### config.mk
export PLATFORM = asap7
export DESIGN_NAME = mips_cpu_muldiv
export DESIGN_NICKNAME = d
export VERILOG_FILES = /design/src/rtl/mips_cpu_muldiv.sv
export SDC_FILE = /design/constraint.sdc
export NUM_CORES = 1
export LEC_CHECK = 0
export BUFFER_PORTS_ARGS = -buffer_cell BUFx2_ASAP7_75t_R
export CORE_MARGIN = 1.2
export CORE_UTILIZATION = 67
export CORNER = WC
export CTS_CLUSTER_DIAMETER = 8
export CTS_CLUSTER_SIZE = 24
export DETAILED_ROUTE_END_ITERATION = 8
export GPL_TIMING_DRIVEN = 0
export PLACE_DENSITY = 0.95
export SLEW_MARGIN = 10
export SYNTH_ARGS = -nofsm -noshare
export SYNTH_HDL_FRONTEND = slang
export SYNTH_SLANG_ARGS = --single-unit
### constraint.sdc
# times in ps, capacitances in fF
create_clock -name clk -period 1580 [get_ports clk]
set_input_delay 79 -clock clk [delete_from_list [all_inputs] [get_ports clk]]
set_output_delay 79 -clock clk [all_outputs]
set_load 0.5 [all_outputs]
### src/rtl/mips_cpu_muldiv.sv
// mips_cpu_muldiv
// Iterative multiply/divide unit that owns the architectural HI/LO registers
// of the MIPS core. MULT/MULTU use a shift-add multiplier and DIV/DIVU use a
// restoring divider. Both work on operand magnitudes for 32 iterations, and
// the sign correction is applied in one final commit cycle. Every operation
// takes 33 enabled cycles from acceptance to commit.
//
// Ports:
//   clk         system clock, rising edge
//   reset       synchronous active-high reset (overrides clk_enable)
//   clk_enable  freezes all state when low
//   start       request an operation (sampled in IDLE only)
//   op          00 MULT, 01 MULTU, 10 DIV, 11 DIVU
//   a, b        rs / rt operands, sampled when start is accepted
//   hi_we       MTHI strobe (aborts a running operation)
//   lo_we       MTLO strobe (aborts a running operation)
//   wdata       MTHI/MTLO write data
//   busy        operation in progress
//   done        one-cycle pulse after HI/LO were updated by an operation
//   hi, lo      architectural HI / LO
module mips_cpu_muldiv (
    input  logic        clk,
    input  logic        reset,
    input  logic        clk_enable,
    input  logic        start,
    input  logic [1:0]  op,
    input  logic [31:0] a,
    input  logic [31:0] b,
    input  logic        hi_we,
    input  logic        lo_we,
    input  logic [31:0] wdata,
    output logic        busy,
    output logic        done,
    output logic [31:0] hi,
    output logic [31:0] lo
);

    typedef enum logic [1:0] {IDLE, CALC, FIX} state_t;

    state_t      state, state_next;
    logic [5:0]  count;

    // Operation context captured at acceptance
    logic        is_div;
    logic        sa, sb;
    logic        div_zero;
    logic [31:0] a_orig;
    logic [31:0] operand;   // |a| for multiply (addend), |b| for divide (divisor)

    // Working registers: accumulator high / partial remainder, and
    // accumulator low / quotient shift register
    logic [31:0] work_hi;
    logic [31:0] work_lo;

    logic        accept, abort, commit;
    logic        sa_in, sb_in;
    logic [31:0] mag_a, mag_b;
    logic [32:0] mul_sum;
    logic [32:0] div_shift;
    logic        div_ge;
    logic [31:0] fix_hi, fix_lo;

    function automatic logic [31:0] cond_neg32(input logic [31:0] v, input logic en);
        return en ? (~v + 32'd1) : v;
    endfunction

    function automatic logic [63:0] cond_neg64(input logic [63:0] v, input logic en);
        return en ? (~v + 64'd1) : v;
    endfunction

    assign busy = (state != IDLE);

    // Control decode and next state
    always_comb begin
        accept     = (state == IDLE) && start;
        abort      = (state != IDLE) && (hi_we || lo_we);
        commit     = (state == FIX) && !abort;
        state_next = state;
        case (state)
            IDLE: if (start) state_next = CALC;
            CALC: begin
                if (abort)               state_next = IDLE;
                else if (count == 6'd31) state_next = FIX;
            end
            FIX:     state_next = IDLE;
            default: state_next = IDLE;
        endcase
    end

    // Operand magnitudes; 0x80000000 negates to itself, read as 2^31 unsigned
    always_comb begin
        sa_in = !op[0] && a[31];
        sb_in = !op[0] && b[31];
        mag_a = cond_neg32(a, sa_in);
        mag_b = cond_neg32(b, sb_in);
    end

    // One iteration of either algorithm
    always_comb begin
        // Multiply: conditional add into a 33-bit sum, then 65-bit shift right
        mul_sum   = {1'b0, work_hi} + (work_lo[0] ? {1'b0, operand} : 33'd0);
        // Divide: shift {rem, quo} left, trial-subtract the divisor
        div_shift = {work_hi, work_lo[31]};
        div_ge    = (div_shift >= {1'b0, operand});
    end

    // Result after sign correction
    always_comb begin
        fix_hi = 32'd0;
        fix_lo = 32'd0;
        if (is_div) begin
            if (div_zero) begin
                fix_hi = a_orig;
                fix_lo = 32'hFFFF_FFFF;
            end else begin
                fix_lo = cond_neg32(work_lo, sa ^ sb);
                fix_hi = cond_neg32(work_hi, sa);
            end
        end else begin
            {fix_hi, fix_lo} = cond_neg64({work_hi, work_lo}, sa ^ sb);
        end
    end

    // Control state, done pulse and architectural HI/LO
    always_ff @(posedge clk) begin
        if (reset) begin
            state <= IDLE;
            count <= 6'd0;
            done  <= 1'b0;
            hi    <= 32'd0;
            lo    <= 32'd0;
        end else if (clk_enable) begin
            state <= state_next;
            done  <= commit;
            if (accept)
                count <= 6'd0;
            else if (state == CALC)
                count <= count + 6'd1;
            // An MTHI/MTLO during FIX aborts, so commit and write never coincide
            if (commit) begin
                hi <= fix_hi;
                lo <= fix_lo;
            end else begin
                if (hi_we) hi <= wdata;
                if (lo_we) lo <= wdata;
            end
        end
    end

    // Datapath working registers (no reset; always reloaded on accept)
    always_ff @(posedge clk) begin
        if (clk_enable) begin
            if (accept) begin
                is_div   <= op[1];
                sa       <= sa_in;
                sb       <= sb_in;
                div_zero <= op[1] && (b == 32'd0);
                a_orig   <= a;
                work_hi  <= 32'd0;
                if (op[1]) begin
                    work_lo <= mag_a;
                    operand <= mag_b;
                end else begin
                    work_lo <= mag_b;
                    operand <= mag_a;
                end
            end else if (state == CALC) begin
                if (is_div) begin
                    // A kept difference is below the divisor, so it fits 32 bits
                    work_hi <= div_ge ? (div_shift[31:0] - operand) : div_shift[31:0];
                    work_lo <= {work_lo[30:0], div_ge};
                end else begin
                    work_hi <= mul_sum[32:1];
                    work_lo <= {mul_sum[0], work_lo[31:1]};
                end
            end
        end
    end

endmodule

# Yosys cells after proc, flatten, opt, wreduce, memory -nomap -nowiden
# Cells that the tools add are included.
[totals] word_cells=81 register_bits=205 inputBits=104 out_inout_bits=66
[classes] n_addsub=8 n_reduce_logical=20 magnitude_cmp=1 n_mux=28 eq_ne=5 n_bitwise=6
[op_table] cell="2-to-1 mux 32 bit" count=21
[op_table] cell="adder 32 x 1 -> 32 bit, second input constant" count=4
[op_table] cell="NOT 32 bit" count=4
[op_table] cell="adder 64 x 1 -> 64 bit, second input constant" count=1
[op_table] cell="2-to-1 mux 64 bit" count=1
[op_table] cell="NOT 64 bit" count=1
[op_table] cell="adder 32 x 32 -> 33 bit" count=1
[op_table] cell=">= comparator 33 x 32 -> 1 bit" count=1
[op_table] cell="zero test 32 bit" count=1
[op_table] cell="subtractor 32 bit" count=1
[op_table] cell="2-to-1 mux 6 bit" count=2
[op_table] cell="AND reduction 2 bit" count=4
[op_table] cell="nonzero test 2 bit" count=4
[op_table] cell="adder 6 x 1 -> 6 bit, second input constant" count=1
[op_table] cell="equality test 6 x 5 -> 1 bit, second input constant" count=1
[op_table] cell="logical AND 1 bit" count=6
[op_table] cell="2-to-1 mux 2 bit" count=3
[op_table] cell="one-hot mux 2 bit (2 select lines)" count=1
[op_table] cell="inequality test 3 bit, second input constant" count=1
[op_table] cell="AND reduction 3 bit" count=1
[op_table] cell="equality test 2 x 1 -> 1 bit, second input constant" count=1
[op_table] cell="equality test 2 bit, second input constant" count=1
[op_table] cell="zero test 1 bit" count=2
[op_table] cell="zero test 2 bit" count=1
[op_table] cell="other kinds (3)" count=3

# Logic depth before layout (Yosys ltp)
[logic_depth] ltp_word=6 mapped_depth=19 mapped_depth_nobuf=12

# Worst setup path before layout
# OpenSTA, ideal clock, no wires.
[synth_path] path_type="reg2reg" startpoint="reg work_lo[0]" endpoint="reg work_hi[27]" n_path_buf=8 setup_slack_ps=584.0 setup_ps=27.6 synth_period_minus_slack_ps=996.0 t_arrival_ps=968.5 t_required_ps=1552.4 path_stages_with_launch=20 cell_sequence="DFFHQNx1 BUFx2 BUFx2 BUFx2 BUFx2 BUFx2 BUFx2 BUFx2 OR2x2 FAx1 OA21x2 AO32x1 OA21x2 OAI21x1 OA211x2 AO21x1 AO211x2 OA31x2 OA211x2 BUFx2"
[synth_between] elab_chain_len=4
[synth_rtl] element="from (decl)" line="53" text="logic [31:0] work_lo;"
[synth_rtl] element="from (signal assigned)" line="161" text="work_lo <= mag_a;"
[synth_rtl] element="from (signal assigned)" line="164" text="work_lo <= mag_b;"
[synth_rtl] element="from (signal assigned)" line="171" text="work_lo <= {work_lo[30:0], div_ge};"
[synth_rtl] element="2-to-1 mux 32 bit" line="101" text="mul_sum = {1'b0, work_hi} + (work_lo[0] ? {1'b0, operand} : 33'd0);"
[synth_rtl] element="adder 32 x 32 -> 33 bit" line="101"
[synth_rtl] element="2-to-1 mux 32 bit" line="168" text="if (is_div) begin"
[synth_rtl] element="2-to-1 mux 32 bit" line="167" text="end else if (state == CALC) begin"
[synth_rtl] element="to (signal assigned)" line="170" text="work_hi <= div_ge ? (div_shift[31:0] - operand) : div_shift[31:0];"
[synth_rtl] element="to (signal assigned)" line="173" text="work_hi <= mul_sum[32:1];"
[synth_rtl] element="to (decl)" line="52" text="logic [31:0] work_hi;"
# No other way between the ends. The select of a mux whose other input is x is not followed.
# A chain may end at the register's enable or synchronous reset.

# Worst setup path after layout
# Same ends and word-level chain as after synthesis.

==> impl_metrics.json <==
{
  "cp_max_fo": 10,
  "ant_nets": 0,
  "vias_per_cell": 9.635,
  "grt_max_degree": 25,
  "tritoncts": "built",
  "num_rows": 78,
  "max-slew-margin-rel_pct": 53.21,
  "first_pass_iters": 5,
  "grt_pass1_vias": 24836,
  "portBuffers": 167,
  "die_h_um": 23.74,
  "ys_seq_area_share_pct": 19.60,
  "final_area_um2": 332.5,
  "cts.clk_slew.worst_paths_ps": 25,
  "drt_iter0_markers": 966,
  "dieArea_um2": 563.4,
  "period_minus_slack_ps": 1287,
  "avgRoutedWirePerCell_um": 3.429,
  "post-cts-setup-buffer-count": 0,
  "finalWeightedCongestion": 0.7209,
  "nets": 2967,
  "crit_required_ps": 1685,
  "syn_to_final_growth_pct": 9.010,
  "maxSlewViolCount": 0,
  "path_class": "reg2reg",
  "fmax_mhz": 776.8,
  "tns_ps": 0,
  "finClkSkew_ps": 15.26,
  "crit_path_end_kind": "flip-flop",
  "r2r_slack_ps": 293,
  "grt_setup_unrepaired": "no",
  "htreeDepth": 1,
  "avgSynthCellArea_um2": 0.1152,
  "core-area_um2": 448.1,
  "io_pins": 170,
  "num_vias": 29175,
  "power_density_mw_per_mm2": 1951,
  "placed_cell_area_um2": 321.8,
  "finalHoldViolCount": 0,
  "hp-class": "in2reg",
  "async_reset_ff_share_pct": 0,
  "p_leak_nw": 4175,
  "clkLatencyLatePin_ps": 134,
  "syn_nets": 2753,
  "diodes": 0,
  "grt.total_usage_pct": 21.02,
  "drt_wl_total_mm": 10.38,
  "synth_cells": 2647,
  "hold_slack_ps": 6.296,
  "cp-start-kind": "flip-flop",
  "cts_made_buffers": 18,
  "final_common_cell": "BUFx2",
  "synth_cell_type_count": 40,
  "dp_hpwl_mm": 8.170,
  "ir_drop_mv": 1.342,
  "wl_m4_mm": 2.391,
  "wl_m2_mm": 2.523,
  "cts_root_buffer": "BUFx8",
  "clk_path_buf_depth": 3,
  "cp_data_arrival_time_ps": 1392,
  "numClockSinks": 205,
  "ys_seq_elements": 205,
  "m3_length_mm": 4.637,
  "worst_pin_slew_ps": 149.7,
  "mostFrequentLayoutCells": "BUFx2, AO21x1, XNOR2x2",
  "fp.dieW_um": 23.74,
  "cts_resized": 0,
  "post-route-period-util_pct": 81.48,
  "ys.flop_type": "DFFHQNx1",
  "ys_warn_count": 1,
  "setup-violations-final": 0,
  "initial_core_util_pct": 68.08,
  "drc_errors": 0,
  "maxCapViolations": 0,
  "outcome": "finished, final reports clean",
  "grt-ovfl-total": 0,
  "drive_gt1_share_pct": 45.68,
  "synth_area_um2": 305.0,
  "grt_pass1_wl_mm": 14.66
}
-- report_power, final --
part	switching (W)	internal [W]	leakage, nW
registers	0.0000170	0.000147	586
clock network	0.0000576	0.0000733	167
logic	0.000182	0.000168	3420
total	0.000256	0.000388	4170
-- layer usage --
metal / up-vias / global-route usage (%) / part of all wire, %
M4: 802 / 11.45 / 23
M3: 4007 / 41.60 / 45
M5: 80 / 7.265 / 6.7
M7: - / 0.9562 / 0.54
M1: 9730 / - / -
M2: 14527 / 41.77 / 24
M6: 29 / 0.8523 / 0.80
-- repair_timing --
item                                    in CTS  in global routing
hold buffers                                27                  0
endpoints found under the setup margin       0                  0
hold endpoints to repair                    27                  0
-- cell usage after synthesis (2+ instances only) --
| library cell | number | area [um2] |
|---|---|---|
| AO21x1 | 275 | 24.06 |
| AOI21x1 | 43 | 5.016 |
| OA31x2 | 6 | 1.312 |
| INVx1 | 199 | 8.704 |
| AND2x2 | 122 | 10.67 |
| XOR2x2 | 37 | 5.934 |
| AO221x1 | 62 | 9.040 |
| DFFHQNx1 | 205 | 59.78 |
| AOI211x1 | 10 | 1.750 |
| NAND2x1 | 168 | 14.70 |
| OR5x1 | 12 | 1.400 |
| NAND3x1 | 5 | 0.8019 |
| NOR2x1 | 146 | 12.77 |
| OA21x2 | 154 | 15.72 |
| AND3x1 | 117 | 10.24 |
| AO32x1 | 38 | 4.432 |
| XNOR2x2 | 224 | 35.93 |
| AND5x1 | 24 | 2.799 |
| AOI221x1 | 5 | 1.021 |
| AOI22x1 | 3 | 0.4374 |
| AO31x2 | 3 | 0.6998 |
| OR3x1 | 102 | 8.923 |
| OR4x1 | 25 | 2.552 |
| OA22x2 | 21 | 3.062 |
| OAI21x1 | 45 | 5.249 |
| OA211x2 | 130 | 15.16 |
| AO22x1 | 13 | 1.706 |
| AO211x2 | 3 | 0.6998 |
| MAJx2 | 45 | 5.905 |
| FAx1 | 2 | 0.4082 |
| OR2x2 | 64 | 5.599 |
| OAI22x1 | 12 | 1.750 |
| AO222x2 | 10 | 1.750 |
| AND4x1 | 48 | 4.899 |
| OA222x2 | 3 | 0.5249 |
| BUFx2 | 262 | 19.10 |
-- worst max-delay path: stages (launching register included) --
cell	delay, ps
DFFHQNx1	74
BUFx2	59
BUFx2	79
BUFx2	83
BUFx2	82
BUFx2	84
BUFx2	94
BUFx2	94
OR2x2	54
FAx1	49
OA21x2	55
AO32x1	65
OA21x2	55
OAI21x1	42
OA211x2	69
AO21x1	44
AO211x2	45
OA31x2	44
OA211x2	39
BUFx2	26
-- path summary, 6_finish.rpt --
| check | startpoint | to | depth (start not counted) |
|---|---|---|---|
| max | work_lo[0]$_DFFE_PP_ | work_hi[27]$_SDFFCE_PP0P_ | 19 |
| min | wdata[5] | hi[5]$_SDFFE_PP0P_ | 4 |
| max reg2reg | work_lo[0]$_DFFE_PP_ | work_hi[27]$_SDFFCE_PP0P_ | 19 |
| min reg2reg | hi[28]$_SDFFE_PP0P_ | hi[28]$_SDFFE_PP0P_ | 1 |
-- final cells by class --
cell class	instances	area, um2
Buffer	263	19.19
Fill cell	1944	115.6
Clock buffer	22	6.488
Sequential cell	205	59.78
Clock inverter	9	2.304
Multi-Input combinational cell	1980	217.4
Inverter	199	8.704
Tap cell	156	4.549
Timing Repair Buffer	194	14.14
-- flip-flops by register name (all words and copies together), names as in the netlist --
name / flops
a_orig: 32
hi: 32
lo: 32
operand: 32
work_hi: 32
work_lo: 32
count: 6
state: 2
div_zero: 1
done: 1
is_div: 1
sa: 1
sb: 1
-- through the flow --
stage	total power [W]	cells	setup WS, ps	util [%]
after global placement	0.0005004	2970	348.9	71.81
after CTS	0.0006339	3028	326.2	74.21
final	0.0006487	3028	292.6	74.21
after global routing	0.0006547	3028	282.0	74.21
after detailed placement	0.0005056	2970	336.4	71.81
after floorplan	0.0004460	2647	584.0	-
-- logic make-up after synthesis --
family	count (synthesis)	synth area share [%]
compound gates	838	30.71
fa+ha+maj	47	2.070
xor+xnor	261	13.72
flops	205	19.60
simple gates	834	24.76
buf+inv	462	9.144
Power figures use the tool's default switching activity.
